==> src/rtl/bn_writeback_pkg.sv <==
// Shared types and constants for the batch-norm writeback path.
package acc_pkg;

  localparam int LANE_W     = 16;
  localparam int LANES      = 4;
  localparam int BN_LAT_DEF = 13;

  typedef enum logic [2:0] {
    COLLECT,
    ISSUE,
    WAIT,
    WR0,
    WR1
  } state_t;

endpackage

==> src/rtl/bn_writeback_if.sv <==
// Conv-result input, BN unit handshake and output SRAM write port.
interface bn_writeback_if #(parameter int ADDR_W = 13);
  import acc_pkg::*;

  logic                      in_valid;
  logic [LANE_W-1:0]         in_data;
  logic                      bn_start;
  logic [LANES*LANE_W-1:0]   bn_input;
  logic [LANES*LANE_W-1:0]   bn_output;
  logic                      sram_we;
  logic [ADDR_W-1:0]         sram_waddr;
  logic [2*LANE_W-1:0]       sram_wdata;

  modport master (
    output in_valid, in_data, bn_output,
    input  bn_start, bn_input, sram_we, sram_waddr, sram_wdata
  );

  modport slave (
    input  in_valid, in_data, bn_output,
    output bn_start, bn_input, sram_we, sram_waddr, sram_wdata
  );

endinterface

==> src/rtl/bn_writeback_sync_fifo.sv <==
// Single-clock FIFO with registered pointers and combinational head read.
module sync_fifo #(
  parameter int WIDTH = 16,
  parameter int DEPTH = 8
) (
  input  logic             clk,
  input  logic             rst_n,
  input  logic             clr,
  input  logic             push,
  input  logic             pop,
  input  logic [WIDTH-1:0] din,
  output logic [WIDTH-1:0] dout,
  output logic             full,
  output logic             empty
);

  localparam int AW = $clog2(DEPTH);

  logic [WIDTH-1:0] mem [DEPTH];
  logic [AW-1:0]    wp, rp;
  logic [AW:0]      cnt;

  // Storage array; no reset needed since the pointers gate visibility.
  always_ff @(posedge clk) begin
    if (push) mem[wp] <= din;
  end

  // Pointer and occupancy tracking.
  always_ff @(posedge clk or negedge rst_n) begin
    if (!rst_n) begin
      wp  <= '0;
      rp  <= '0;
      cnt <= '0;
    end else if (clr) begin
      wp  <= '0;
      rp  <= '0;
      cnt <= '0;
    end else begin
      if (push) wp <= wp + AW'(1);
      if (pop)  rp <= rp + AW'(1);
      case ({push, pop})
        2'b10:   cnt <= cnt + (AW+1)'(1);
        2'b01:   cnt <= cnt - (AW+1)'(1);
        default: cnt <= cnt;
      endcase
    end
  end

  assign dout  = mem[rp];
  assign full  = (cnt == (AW+1)'(DEPTH));
  assign empty = (cnt == '0);

endmodule

==> src/rtl/bn_writeback.sv <==
// Packs conv results into 4-lane groups, runs them through the BN unit
// and writes each 64-bit result to the output SRAM as two 32-bit words.
//
//   state   | meaning
//   COLLECT | pop FIFO entries into lanes 0..3
//   ISSUE   | bn_start pulse, bn_input holds the packed group
//   WAIT    | count down the BN latency, capture bn_output at terminal count
//   WR0     | write {lane1,lane0} at addr
//   WR1     | write {lane3,lane2} at addr+1, advance addr by 2
module bn_writeback
  import acc_pkg::*;
#(
  parameter int BN_LAT     = BN_LAT_DEF,
  parameter int FIFO_DEPTH = 8,
  parameter int ADDR_W     = 13
) (
  input  logic              clk,
  input  logic              rst_n,
  input  logic              clear,
  input  logic              flush,
  bn_writeback_if.slave     bus,
  output logic              busy,
  output logic              overflow,
  output logic [ADDR_W-1:0] wr_count
);

  state_t                        state;
  logic [1:0]                    nl;
  logic [LANES-1:0][LANE_W-1:0]  lanes, lanes_ins;
  logic [5:0]                    cnt;
  logic [2*LANE_W-1:0]           res_hi;
  logic [ADDR_W-1:0]             addr;
  logic [LANE_W-1:0]             fifo_dout;
  logic                          fifo_full, fifo_empty;
  logic                          flush_go, pop, push;

  // A flush only matters with a partial group; it takes the cycle, so no pop.
  assign flush_go = flush && (state == COLLECT) && (nl != 2'd0);
  assign pop      = (state == COLLECT) && !fifo_empty && !clear && !flush_go;
  assign push     = bus.in_valid && !clear && (!fifo_full || pop);
  assign busy     = (state != COLLECT) || !fifo_empty;

  sync_fifo #(.WIDTH(LANE_W), .DEPTH(FIFO_DEPTH)) u_fifo (
    .clk   (clk),
    .rst_n (rst_n),
    .clr   (clear),
    .push  (push),
    .pop   (pop),
    .din   (bus.in_data),
    .dout  (fifo_dout),
    .full  (fifo_full),
    .empty (fifo_empty)
  );

  // Lane vector with the FIFO head dropped into the next free slot.
  always_comb begin
    lanes_ins     = lanes;
    lanes_ins[nl] = fifo_dout;
  end

  // Sequencer with registered BN and SRAM outputs.
  always_ff @(posedge clk or negedge rst_n) begin
    if (!rst_n) begin
      state          <= COLLECT;
      nl             <= 2'd0;
      lanes          <= '0;
      cnt            <= '0;
      res_hi         <= '0;
      addr           <= '0;
      wr_count       <= '0;
      overflow       <= 1'b0;
      bus.bn_start   <= 1'b0;
      bus.bn_input   <= '0;
      bus.sram_we    <= 1'b0;
      bus.sram_waddr <= '0;
      bus.sram_wdata <= '0;
    end else if (clear) begin
      state        <= COLLECT;
      nl           <= 2'd0;
      lanes        <= '0;
      cnt          <= '0;
      res_hi       <= '0;
      addr         <= '0;
      wr_count     <= '0;
      overflow     <= 1'b0;
      bus.bn_start <= 1'b0;
      bus.sram_we  <= 1'b0;
    end else begin
      bus.bn_start <= 1'b0;
      bus.sram_we  <= 1'b0;
      if (bus.in_valid && fifo_full && !pop) overflow <= 1'b1;
      case (state)
        COLLECT: begin
          if (flush_go) begin
            bus.bn_input <= lanes;
            lanes        <= '0;
            nl           <= 2'd0;
            bus.bn_start <= 1'b1;
            state        <= ISSUE;
          end else if (pop) begin
            if (nl == 2'd3) begin
              bus.bn_input <= lanes_ins;
              lanes        <= '0;
              nl           <= 2'd0;
              bus.bn_start <= 1'b1;
              state        <= ISSUE;
            end else begin
              lanes <= lanes_ins;
              nl    <= nl + 2'd1;
            end
          end
        end
        ISSUE: begin
          cnt   <= 6'(BN_LAT - 1);
          state <= WAIT;
        end
        WAIT: begin
          if (cnt == 6'd0) begin
            res_hi         <= bus.bn_output[4*LANE_W-1:2*LANE_W];
            bus.sram_we    <= 1'b1;
            bus.sram_waddr <= addr;
            bus.sram_wdata <= bus.bn_output[2*LANE_W-1:0];
            state          <= WR0;
          end else begin
            cnt <= cnt - 6'd1;
          end
        end
        WR0: begin
          wr_count       <= wr_count + ADDR_W'(1);
          bus.sram_we    <= 1'b1;
          bus.sram_waddr <= addr + ADDR_W'(1);
          bus.sram_wdata <= res_hi;
          state          <= WR1;
        end
        WR1: begin
          wr_count <= wr_count + ADDR_W'(1);
          addr     <= addr + ADDR_W'(2);
          state    <= COLLECT;
        end
        default: state <= COLLECT;
      endcase
    end
  end

endmodule

==> src/flat_wrapper.sv <==
// flat-port wrapper written by rule: the top's interface ports become plain ports
module bn_writeback_flat import acc_pkg::*;
#(
  parameter int BN_LAT     = BN_LAT_DEF,
  parameter int FIFO_DEPTH = 8,
  parameter int ADDR_W     = 13
)
  (clk, rst_n, clear, flush, busy, overflow, wr_count, bus_in_valid, bus_in_data, bus_bn_output, bus_bn_start, bus_bn_input, bus_sram_we, bus_sram_waddr, bus_sram_wdata);
  bn_writeback_if #(.ADDR_W(ADDR_W)) bus_i ();
  input  logic clk;
  input  logic rst_n;
  input  logic clear;
  input  logic flush;
  output logic busy;
  output logic overflow;
  output logic [ADDR_W-1:0] wr_count;
  input wire logic [$bits(bus_i.in_valid)-1:0] bus_in_valid;
  input wire logic [$bits(bus_i.in_data)-1:0] bus_in_data;
  input wire logic [$bits(bus_i.bn_output)-1:0] bus_bn_output;
  output wire logic [$bits(bus_i.bn_start)-1:0] bus_bn_start;
  output wire logic [$bits(bus_i.bn_input)-1:0] bus_bn_input;
  output wire logic [$bits(bus_i.sram_we)-1:0] bus_sram_we;
  output wire logic [$bits(bus_i.sram_waddr)-1:0] bus_sram_waddr;
  output wire logic [$bits(bus_i.sram_wdata)-1:0] bus_sram_wdata;
  assign bus_i.in_valid = bus_in_valid;
  assign bus_i.in_data = bus_in_data;
  assign bus_i.bn_output = bus_bn_output;
  assign bus_bn_start = bus_i.bn_start;
  assign bus_bn_input = bus_i.bn_input;
  assign bus_sram_we = bus_i.sram_we;
  assign bus_sram_waddr = bus_i.sram_waddr;
  assign bus_sram_wdata = bus_i.sram_wdata;
  bn_writeback #(.BN_LAT(BN_LAT), .FIFO_DEPTH(FIFO_DEPTH), .ADDR_W(ADDR_W)) u_core (.clk(clk), .rst_n(rst_n), .clear(clear), .flush(flush), .bus(bus_i), .busy(busy), .overflow(overflow), .wr_count(wr_count));
endmodule
==> config.mk <==
export PLATFORM = asap7
export DESIGN_NAME = bn_writeback_flat
export DESIGN_NICKNAME = d
export VERILOG_FILES = /design/src/rtl/bn_writeback_pkg.sv /design/src/rtl/bn_writeback_if.sv /design/src/rtl/bn_writeback_sync_fifo.sv /design/src/rtl/bn_writeback.sv /design/src/flat_wrapper.sv
export SDC_FILE = /design/constraint.sdc
export NUM_CORES = 1
export LEC_CHECK = 0
export ABC_AREA = 0
export BUFFER_PORTS_ARGS = -buffer_cell BUFx2_ASAP7_75t_R
export CORE_AREA = 3 3 26.2 26.4
export CORNER = TC
export DETAILED_ROUTE_END_ITERATION = 10
export DIE_AREA = 0 0 29.2 29.4
export GPL_TIMING_DRIVEN = 0
export HOLD_SLACK_MARGIN = 10.0
export PLACE_DENSITY = 0.82
export RECOVER_POWER = 25
export REMOVE_ABC_BUFFERS = 1
export SLEW_MARGIN = 30
export SYNTH_ARGS = -nofsm -noshare
export SYNTH_HDL_FRONTEND = slang
export SYNTH_HIERARCHICAL = 1
export SYNTH_MINIMUM_KEEP_SIZE = 0
export SYNTH_SLANG_ARGS = --single-unit
==> constraint.sdc <==
# times in ps, capacitances in fF
create_clock -name clk -period 790 [get_ports clk]
set_input_delay 0 -clock clk [delete_from_list [all_inputs] [get_ports clk]]
set_output_delay 0 -clock clk [all_outputs]
set_load 3 [all_outputs]
==> qor.txt, run 1 <==
Status = finished with violations
Failing checks = max-slew violations
IO buf count = 210
MaxCap Viol Count = 0
Antenna Nets Post-Route = 0
Commonest non-fill, non-tap cell in the layout = BUFx2
CTS Buf Count = 21
Wirelength per Cell = 2.38 um
Delay-heaviest family, CP = simple AND/OR/NAND/NOR gates
Total die area = 858 um2
Critical Path AT = 645 ps
Remaining DRCs = 0
Die Ht = 29.4 um
Post-synthesis sequential area ratio = 50.3%
Fin nets = 2807
Root buffer cell = BUFx8
Initial Utilization = 50.0%
Largest net degree at the start of global routing = 73
CTS tree = done
Worst EP required = 868 ps
Final wirelength = 6900 um
Mean area per synthesized cell = 0.142 um2
Slew @ Worst Pin = 374 ps
CTS resizes = 0
Synth Register Bits = 382
First-iteration detailed-routing DRC count = 619
Ys async rst share = 66.5%
Hold Crit Class = in2reg
GRT Overall Usage = 9.31%
Final Hold Vio Count = 0
RSZ-0062 raised after global routing = false
Layout Utilization = 62.7%
Distinct cell type count of the synthesized netlist = 44
Via count = 20800
Mapped Cells = 1868
Slew Viols, Final = 103
Ys Warns = 34
Clk pin slew, worst setup/hold paths = 18 ps
Share of post-route cells with drive strength above 1 = 39.2%
Max FO, Critical Path = 47
Vias in the first global route = 19400
I/O pin count = 211
Worst VDD drop = 2320 uV
Placed cells = 2417
Final Power = 0.00224 W
H-Tree Depth = 1
Register-to-Register Path Depth = 8
Clk buf depth = 3
Leak = 270 nW
Levels on crit path = 8
Crit path launch type = register
Setup CP Type = reg2reg
Final min period = 567 ps
CTS Sinks = 382
First-pass GRT wire length = 10500 um
F_max = 1760 MHz
Synthesized area = 266 um2
Via density = 7.17
Skew-Pair Late Insertion Delay = 94 ps
CP cell instances = AND2x2, OR4x1, AND2x4, OA211x2, INVx4, OR4x2, NAND2x1, OA21x2
Final Worst Setup Slack = 223 ps
Total power per unit cell area = 6720 mW/mm2
CP max-delay cell = OR4x2
Worst slew margin = -16.9%
Hold Path Depth = 8
Layout fillers = 2289
Antenna diodes = 0
Final setup TNS = 0 ps
Period Utilization, post-route = 71.8%
Crit. End Element = register
Top FF cell, synth = DFFASRHQNx1
Die width = 29.2 um
Post-Place Worst Slack = 222 ps
DP Wirelength = 4170 um
Initial DRT Pass Iterations = 5
Grt ovf = 0
Final non-filler cell total = 2905
Routability cong. = 0.549
Area Growth Syn to Fin = 25.5%
Core area = 532 um2
Row cnt = 85
Final Setup Violations = 0
Post-Route Skew = 9.62 ps
Most frequent cells in the layout = 668 x BUFx2, 274 x INVx1, 254 x DFFASRHQNx1, 254 x TIEHIx1, 208 x NAND2x1
CP bufs+invs = 1
Max stage delay on crit path = 103 ps
[Yosys cell counts, types with 2 or more instances]
master,number,area [um2]
INVx1,276,12.1
DFFASRHQNx1,254,96.3
NAND2x1,208,18.2
AO21x1,154,13.5
DFFHQNx1,128,37.3
OA211x2,122,14.2
NOR2x1,102,8.92
OA21x2,101,10.3
BUFx2,77,5.61
AOI21x1,66,7.70
OR2x2,54,4.72
AO32x1,48,5.60
AO22x1,33,4.33
OAI21x1,32,3.73
OR3x1,32,2.80
AND3x1,31,2.71
BUFx6f,22,3.21
AND4x1,21,2.14
BUFx3,20,1.75
AND2x2,17,1.49
OR4x1,14,1.43
XNOR2x2,9,1.44
BUFx4f,5,0.583
INVx2,5,0.292
AND4x2,4,0.467
INVx4,3,0.262
NOR2x2,3,0.437
OR4x2,3,0.350
XOR2x2,3,0.481
AND2x4,2,0.292
AND5x1,2,0.233
AO221x1,2,0.292
BUFx12f,2,0.525
NAND3x1,2,0.321
TIEHIx1,2,0.0875
[report_power, final]
group	internal [W]	switching, W	total (W)
clock network	0.000203	0.000198	0.000401
logic	0.000468	0.000525	0.000993
registers	0.000734	0.000114	0.000848
[final cells by class]
class / count / area (um2) / area share [%]
timing repair buffer: 704 / 55.3 / 16.6
inverter: 284 / 12.7 / 3.80
multi-input combinational: 1074 / 108 / 32.3
sequential: 382 / 134 / 40.1
clock inverter: 5 / 0.437 / 0.131
clock buffer: 32 / 7.67 / 2.30
tie: 254 / 11.1 / 3.33
tap: 170 / 4.96 / 1.49
[final timing paths]
check                           slack (ps)                              endpoint                      start
worst max-delay path                   223     u_core/u_fifo/mem[3][8]$_DFFE_PP_   u_core/nl[0]$_DFFE_PN0P_
worst min-delay path                    17  u_core/bus.sram_wdata[4]$_DFFE_PN0P_           bus_bn_output[4]
worst max register to register         223     u_core/u_fifo/mem[3][8]$_DFFE_PP_   u_core/nl[0]$_DFFE_PN0P_
worst min register to register          56             u_core/cnt[5]$_DFFE_PN0P_  u_core/cnt[5]$_DFFE_PN0P_
max in group asynchronous              461          u_core/lanes[32]$_DFFE_PN0P_                      rst_n
min in group asynchronous               25        u_core/wr_count[8]$_DFFE_PN0P_                      rst_n
[tightest hold or removal path, cell delays in order]
cell and delay (ps):
BUFx2 16, BUFx2 18, BUFx2 18, NAND2x1 10, BUFx2 17, OA211x2 21
BUFx2 17, AOI21x1 8
[timing repair]
item / in CTS / in global routing
hold buffers: 449 / 0
setup buffers: 0 / 0
endpoints found under the hold margin: 477 / 0
[metrics by stage]
stage / cell area (um2) / hold slack (ps)
after floorplan: 265 / -21.2
after global placement: 285 / 23.4
after detailed placement: 294 / 0.415
after CTS: 334 / 10.1
after global routing: 333 / 13.6
final: 333 / 16.8
[layer usage]
| metal | wire (um) | GRT usage, % |
|---|---|---|
| M2 | 2130 | 18.9 |
| M3 | 3610 | 20.8 |
| M4 | 760 | 1.99 |
| M5 | 395 | 3.13 |
| M6 | 0 | 0 |
| M7 | 0 | 0 |
[registers in the layout (all words and copies together), names as in the netlist]
register / cells
u_core/overflow: 1
u_core/cnt: 6
u_core/u_fifo/rp: 3
u_core/bus.bn_input: 64
u_core/lanes: 64
u_core/bus.sram_waddr: 13
u_core/nl: 2
u_core/u_fifo/wp: 3
u_core/state: 3
u_core/addr: 12
u_core/u_fifo/cnt: 4
u_core/u_fifo/mem: 128
u_core/bus.sram_wdata: 32
u_core/bus.sram_we: 1
u_core/res_hi: 32
u_core/bus.bn_start: 1
u_core/wr_count: 13
[cells by family after synthesis]
logic type	after synthesis	share of synthesized area, %
and+or+nand+nor	501	17.1
AOI/OAI and AO/OA	560	22.6
DFF	382	50.3
other	2	0.0329
xor gates and xnor gates	12	0.724
adders and majority gates	1	0.0768
buffers and inverters	410	9.15
Note: power is estimated with default switching activity, not from simulation.
==> inputs of run 2 (changes only) <==
- ABC_AREA: 0 -> 1
- CORE_AREA: 3 3 26.2 26.4 -> 3 3 26.9 27.1
- DIE_AREA: 0 0 29.2 29.4 -> 0 0 29.9 30.1
- PLACE_DENSITY: 0.82 -> 0.84
- clock period: 790 -> 500 ps (I/O delays scaled with it)
==> run 2 against run 1 <==
Against the previous run:
- the flow still finishes with violations (max-slew violations)
- clock power grew 78%
- cell count grew 6.7%
- non-clock buffer count grew 38
- largest power group unchanged
- die area grew 4.8%
- clock skew grew 0.83 ps
- combinational power grew 51%
- via count grew 6.0%
- count of clock-buffer cells in the layout is the same
- wire length grew 12%
- critical path type unchanged
==> qor.txt, run 2 <==
Post-Place Worst Slack = -73.4 ps (-296 ps)
Crit. End Element = register
Mean area per synthesized cell = 0.141 um2 (-1.2%)
Vias in the first global route = 21100 (+8.5%)
Period Utilization, post-route = 96.7% (+25 points)
Antenna Nets Post-Route = 0 (unchanged)
Layout Utilization = 63.4% (+0.71 points)
F_max = 2070 MHz (+17%)
Routability cong. = 0.558 (+1.6%)
Ys async rst share = 66.5% (unchanged)
Mapped Cells = 2015 (+7.9%)
Final min period = 484 ps (-83.5 ps)
Placed cells = 2616 (+8.2%)
Root buffer cell = BUFx8
First-pass GRT wire length = 11700 um (+11%)
Final Setup Violations = 0 (unchanged)
Hold Crit Class = in2reg
Area Growth Syn to Fin = 27.0%
Delay-heaviest family, CP = simple AND/OR/NAND/NOR gates
CP bufs+invs = 1 (unchanged)
Worst R2R End = u_core/u_fifo/mem[0][1]$_DFFE_PP_
Grt peak-use layer = M3
Remaining DRCs = 0 (unchanged)
Top FF cell, synth = DFFASRHQNx1
Leak = 291 nW (+7.8%)
Antenna diodes = 0 (unchanged)
Biggest regs = u_core/u_fifo/mem x128, u_core/bus.bn_input x64, u_core/lanes x64
Row cnt = 88 (+3.5%)
Layout fillers = 2399 (+4.8%)
Commonest cells post-synth = 269 x INVx1, 254 x DFFASRHQNx1, 243 x NOR2x1
CTS Buf Count = 22 (+4.8%)
Grt M3 use = 22.5% (+1.7 points)
Worst slew margin = -6.46% (+10 points)
Synth Register Bits = 382 (unchanged)
Final setup TNS = 0 ps (unchanged)
RSZ-0062 raised after global routing = false
Clk pin slew, worst setup/hold paths = 17 ps (about the same)
I/O pin count = 211 (unchanged)
Skew-Pair Late Insertion Delay = 95 ps (+2 ps)
CTS tree = done
Max stage delay on crit path = 90 ps (-13 ps)
Share of post-route cells with drive strength above 1 = 31.9% (-7.3 points)
M2 track demand over resource = 19.5% (+0.61 points)
Wirelength per Cell = 2.48 um (+4.5%)
Worst setup startpoint = u_core/state[1]$_DFFE_PN0P_
Via count = 22100 (+6.0%)
Footprint of the multi-input gates = 126 um2 (+17%)
Post-Route Skew = 10.5 ps (+0.832 ps)
M4 global-route usage = 2.48% (+0.49 points)
Crit path launch type = register
Die Ht = 30.1 um (+2.4%)
Grt ovf = 0 (unchanged)
CP max-delay cell = OR3x2
Share of the synthesized area in the top cell type = 34.0% (-2.2 points)
Via density = 7.12 (-0.63%)
Final wirelength = 7700 um (+12%)
Initial DRT Pass Iterations = 4 (-1)
Largest register FFs = 128 (unchanged)
H-Tree Depth = 1 (unchanged)
Final Hold Vio Count = 0 (unchanged)
CP cell instances = INVx2, NOR2x2, NAND2x2, NOR2x2, NOR2x2, OA211x2, NAND2x1, OR3x2, NAND2x1, OA21x2
Reg-to-reg slack, setup = 16 ps (-206 ps)
Core area = 567 um2 (+6.7%)
MaxCap Viol Count = 0 (unchanged)
GRT Overall Usage = 10.1% (+0.76 points)
Initial Utilization = 49.9% (about the same)
Largest net degree at the start of global routing = 73 (unchanged)
Slew Viols, Final = 139 (+35%)
IO buf count = 210 (unchanged)
Failing checks = max-slew violations
DP Wirelength = 4650 um (+12%)
FF/Latch Area = 134 um2 (unchanged)
Levels on crit path = 10 (+2)
Slew @ Worst Pin = 341 ps (-33.3 ps)
Top cells by area, synth = DFFASRHQNx1 34%, DFFHQNx1 13%, NOR2x1 7.5%, AO21x1 6.9%, OAI21x1 6.1%
Leading area contributor after synthesis = DFFASRHQNx1
Total power per unit cell area = 9490 mW/mm2 (+41%)
Fin nets = 2995 (+6.7%)
Worst EP required = 576 ps (-292 ps)
Status = finished with violations
Cell area after layout = 360 um2 (+7.9%)
DP Area = 319 um2 (+8.5%)
Commonest non-fill, non-tap cell in the layout = BUFx2
Clk buf depth = 3 (unchanged)
Setup CP Type = reg2reg
Critical Path Most Common Cell = NOR2x2
CTS Sinks = 382 (unchanged)
Ys Warns = 34 (unchanged)
Critical Path AT = 559 ps (-85 ps)
Worst Setup EP = u_core/u_fifo/mem[0][1]$_DFFE_PP_
Worst flop-to-flop path startpoint = u_core/state[1]$_DFFE_PN0P_
Die width = 29.9 um (+2.4%)
Largest register by flop count = u_core/u_fifo/mem
Register-to-Register Path Depth = 10 (+2)
Worst VDD drop = 3570 uV (+54%)
Synthesized area = 283 um2 (+6.6%)
Total die area = 900 um2 (+4.8%)
Most common cell in the netlist = INVx1
Post-synthesis sequential area ratio = 47.2% (-3.1 points)
Most frequent cells in the layout = 656 x BUFx2, 264 x INVx1, 254 x DFFASRHQNx1, 254 x TIEHIx1, 242 x NOR2x1
Max FO, Critical Path = 32 (-32%)
Final Worst Setup Slack = 16.5 ps (-206 ps)
First-iteration detailed-routing DRC count = 478 (-23%)
Final non-filler cell total = 3099 (+6.7%)
Distinct cell type count of the synthesized netlist = 36 (-18%)
[run 2: changes by cell type in the layout (fill, tap and decap cells not counted), moves of 48 or more]
cell / before / now
OR2x2: 54 / 0
OA211x2: 122 / 2
AO32x1: 48 / 0
AOI21x1: 66 / 125
OAI22x1: 1 / 82
OAI21x1: 32 / 147
NOR2x1: 102 / 242
AO21x1: 154 / 221
[run 2: layer usage]
metal	vias up	wire length, um
M3	1764	4020
M1	8050	-
M2	11900	2310
M4	331	840
M7	-	9
M5	4	515
M6	2	3
[run 2: stage by stage]
step	power (W)	hold WS (ps)
floorplan	0.00220	-21.2
global placement	0.00253	22.8
detailed placement	0.00259	12.3
CTS	0.00338	10.1
global route	0.00351	12.7
finish	0.00341	13.0
[run 2: worst min-delay path, cell delays in order]
cell and delay [ps]:
BUFx2 13, BUFx2 16, BUFx2 20, NAND2x2 11, INVx1 9, NAND2x1 11, AO21x1 22, AND2x2 19
[run 2: layout make-up]
class | count | share of cell area (%)
sequential | 382 | 37.1
multi-input combinational | 1231 | 35.1
timing repair buffer | 742 | 17.2
inverter | 276 | 3.43
tie | 254 | 3.09
clock buffer | 32 | 2.48
tap | 176 | 1.43
clock inverter | 6 | 0.166
[run 2: worst min-delay path by stage]
stage | from | end | slack (ps) | depth (start not counted)
2_1_floorplan | rst_n | u_core/addr[10]$_DFFE_PN0P_ | -21 | 0
3_3_place_gp | bus_bn_output[42] | u_core/res_hi[10]$_DFFE_PN0P_ | 23 | 3
3_5_place_dp | rst_n | u_core/wr_count[7]$_DFFE_PN0P_ | 12 | 1
4_1_cts | rst_n | u_core/bus.sram_waddr[5]$_DFFE_PN0P_ | 10 | 7
5_1_grt | flush | u_core/nl[0]$_DFFE_PN0P_ | 13 | 8
6_report | flush | u_core/nl[0]$_DFFE_PN0P_ | 13 | 8
[run 2: cell families (layout without fill, tap and decap cells)]
group / count (synthesis) / count (layout) / share of synthesized area [%]
xor gates and xnor gates: 3 / 3 / 0.170
other: 2 / 254 / 0.0309
AOI/OAI and AO/OA: 685 / 685 / 26.8
adders and majority gates: 1 / 1 / 0.0721
and+or+nand+nor: 542 / 542 / 17.5
DFF: 382 / 382 / 47.2
buffers and inverters: 400 / 1056 / 8.25
[run 2: repair_timing]
item | CTS | global route
setup buffers | 2 | 2
pin swaps | 1 | 0
setup endpoints to repair | 27 | 52
hold endpoints to repair | 417 | 0
hold buffers | 441 | 0
[run 2: power by group]
| group | switching (W) | internal (W) |
|---|---|---|
| Sequential | 0.000140 | 0.00106 |
| Combinational | 0.000894 | 0.000604 |
| Clock | 0.000329 | 0.000385 |
| Total | 0.00136 | 0.00205 |
==> inputs of run 3 (changes only) <==
- ABC_CLOCK_PERIOD_IN_PS: unset -> 500
- CORE_AREA: 3 3 26.9 27.1 -> 3 3 31.6 31.8
- DIE_AREA: 0 0 29.9 30.1 -> 0 0 34.6 34.8
- PLACE_DENSITY: 0.84 -> 0.66
- SLEW_MARGIN: 30 -> unset
==> run 3 against run 2 <==
Against the previous run:
- the run ends with max-capacitance violations, max-slew violations unresolved
- register-to-register slack barely moved
- die area rose by 34%
- hold slack improved by 2.0 ps
- cell count rose by 3.2%
- critical endpoint is now u_core/u_fifo/mem[2][2]$_DFFE_PP_
- clock skew rose by 2.8 ps
- highest routed layer is now M5
==> qor.txt, run 3 (synthesized netlist as in run 2, its figures left out) <==
Post-Route Skew = 13.2 ps (+2.76 ps)
Share of post-route cells with drive strength above 1 = 32.1% (+0.17 points)
Total die area = 0.00120 mm2 (+34%)
Worst VDD drop = 3290 uV (-7.7%)
Final Worst Setup Slack = 15.8 ps (-0.682 ps)
F_max = 2070 MHz (-0.14%)
Final Hold Vio Count = 0 (unchanged)
Remaining DRCs = 0 (unchanged)
Most frequent cells in the layout = 689 x BUFx2, 267 x INVx1, 254 x DFFASRHQNx1, 254 x TIEHIx1, 244 x NOR2x1
CTS Sinks = 382 (unchanged)
Max stage delay on crit path = 74 ps (-16 ps)
Clk buf depth = 3 (unchanged)
Int Pwr = 0.00202 W (-1.4%)
Via count = 21300 (-3.6%)
Skew-Pair Late Insertion Delay = 101 ps (+6 ps)
Layout Utilization = 44.7% (-19 points)
Critical Path AT = 565 ps (+6 ps)
Period Utilization, post-route = 96.8% (+0.14 points)
Hold Crit Class = in2reg
Sw frac = 40.0% (+0.090 points)
GRT Overall Usage = 7.04% (-3.0 points)
Die width = 34.6 um (+16%)
Max FO, Critical Path = 32 (unchanged)
RSZ-0062 raised after global routing = false
Total power per unit cell area = 9320 mW/mm2 (-1.9%)
Biggest regs = u_core/u_fifo/mem x128, u_core/bus.bn_input x64, u_core/lanes x64
Via density = 6.65 (-6.6%)
Layout fillers = 3744 (+56%)
WL M3 = 3810 um (-5.2%)
CTS Buf Count = 23 (+4.5%)
Fin nets = 3006 (+0.37%)
Final Setup Violations = 0 (unchanged)
I/O pin count = 211 (unchanged)
Commonest non-fill, non-tap cell in the layout = BUFx2
H-Tree Depth = 1 (unchanged)
Antenna Nets Post-Route = 0 (unchanged)
DR WL M4 = 580 um (-31%)
Wirelength per Cell = 2.26 um (-9.1%)
MaxCap Viol Count = 1 (+1)
Final min period = 484 ps (+0.682 ps)
First-iteration detailed-routing DRC count = 422 (-12%)
First-pass GRT wire length = 11100 um (-5.0%)
CP max-delay cell = OR3x4
CP cell instances = INVx1, NOR2x1, AND2x2, NOR2x1, AND2x2, INVx1, NOR2x2, OA211x2, NAND2x1, OR3x4, NAND2x1, OA21x2
Largest net degree at the start of global routing = 102 (+40%)
IO buf count = 210 (unchanged)
Initial Utilization = 35.0% (-15 points)
Status = finished with violations
Slew @ Worst Pin = 434 ps (+93.7 ps)
Grt ovf = 0 (unchanged)
Crit path launch type = register
Core area = 810 um2 (+43%)
Worst slew margin = -35.8% (-29 points)
Die Ht = 34.8 um (+16%)
Failing checks = max-capacitance violations, max-slew violations
P_sw = 0.00135 W (-1.1%)
Crit. End Element = register
Logic pwr share = 44.1% (+0.2 points)
Wire length on M2 = 2580 um (+11%)
Sequential share of power = 35.3% (about the same)
Vias in the first global route = 20200 (-4.4%)
Reg-to-reg slack, setup = 16 ps (about the same)
Root buffer cell = BUFx8
Final wirelength = 7230 um (-6.1%)
WHS = 15.0 ps (+2.00 ps)
Setup CP Type = reg2reg
DP Wirelength = 4570 um (-1.8%)
Largest register by flop count = u_core/u_fifo/mem
Clk pwr share = 20.6% (-0.3 points)
Row cnt = 105 (+19%)
Initial DRT Pass Iterations = 4 (unchanged)
Area Growth Syn to Fin = 27.8%
Slew Viols, Final = 94 (-32%)
Worst EP required = 581 ps (+5 ps)
CTS tree = done
Leak = 285 nW (-2.0%)
Post-Place Worst Slack = -277 ps (-203 ps)
Routability cong. = 0.545 (-2.3%)
Antenna diodes = 0 (unchanged)
Largest register FFs = 128 (unchanged)
Clk pin slew, worst setup/hold paths = 20 ps (+2 ps)
==> run 3: critical path: cells and delay by family, from the launching register on <==
| kind | cells | cell delay [ps] |
|---|---|---|
| flip-flops | 1 | 65 |
| AND/OR/NAND/NOR | 8 | 250 |
| buffers and inverters | 2 | 52 |
| AO/OA/AOI/OAI | 2 | 69 |
==> run 3: through the flow <==
| stage | instance area, um2 | power, W | instances | TNS, ps |
|---|---|---|---|---|
| finish | 362 | 0.00337 | 3199 | 0 |
| global route | 362 | 0.00350 | 3199 | 0 |
| CTS | 362 | 0.00339 | 3190 | 0 |
| detailed placement | 316 | 0.00257 | 2661 | -35125 |
| global placement | 306 | 0.00255 | 2616 | -111350 |
| floorplan | 283 | 0.00220 | 2143 | -63348 |
==> run 3: worst paths after layout <==
path / startpoint / to / depth (start not counted)
setup / recovery: u_core/u_fifo/cnt[0]$_DFFE_PN0P_ / u_core/u_fifo/mem[2][2]$_DFFE_PP_ / 12
hold / removal: bus_in_data[4] / u_core/u_fifo/mem[1][4]$_DFFE_PP_ / 7
setup reg to reg: u_core/u_fifo/cnt[0]$_DFFE_PN0P_ / u_core/u_fifo/mem[2][2]$_DFFE_PP_ / 12
hold reg to reg: u_core/lanes[12]$_DFFE_PN0P_ / u_core/lanes[12]$_DFFE_PN0P_ / 1
max in group asynchronous: rst_n / u_core/lanes[4]$_DFFE_PN0P_ / 9
min in group asynchronous: rst_n / u_core/bus.sram_wdata[19]$_DFFE_PN0P_ / 8
==> run 3: layer usage <==
layer,share of wire (%),track usage (%)
M4,8.0,1.50
M3,53,15.5
M5,3.6,1.68
M7,0,0
M2,36,15.2
M6,0,0
==> run 3: what timing repair did <==
action,4_1_cts,5_1_grt
hold buffers,478,0
endpoints found under the hold margin,369,0
setup buffers,8,7
setup endpoints to repair,260,16
pin swaps,1,1
gates cloned,2,0
==> run 3: area by class of cell <==
cell class	instances	area [um2]	share of cell area [%]
clock buffers	31	8.25	2.28
clock inverters	10	1.31	0.363
multi-input cells	1233	126	35.0
repair buffers	750	61.0	16.9
tie cells	254	11.1	3.07
flip-flops and latches	382	134	36.9
well taps	263	7.67	2.12
inverters	276	12.3	3.39
==> run 3: power by group through the flow <==
stage	registers [W]	clock network [W]	logic (W)
global placement	0.00124	0	0.00131
detailed placement	0.00123	0	0.00134
finish	0.00119	0.000693	0.00149
global route	0.00120	0.000729	0.00157
floorplan	0.00122	0	0.000984
CTS	0.00119	0.000704	0.00149
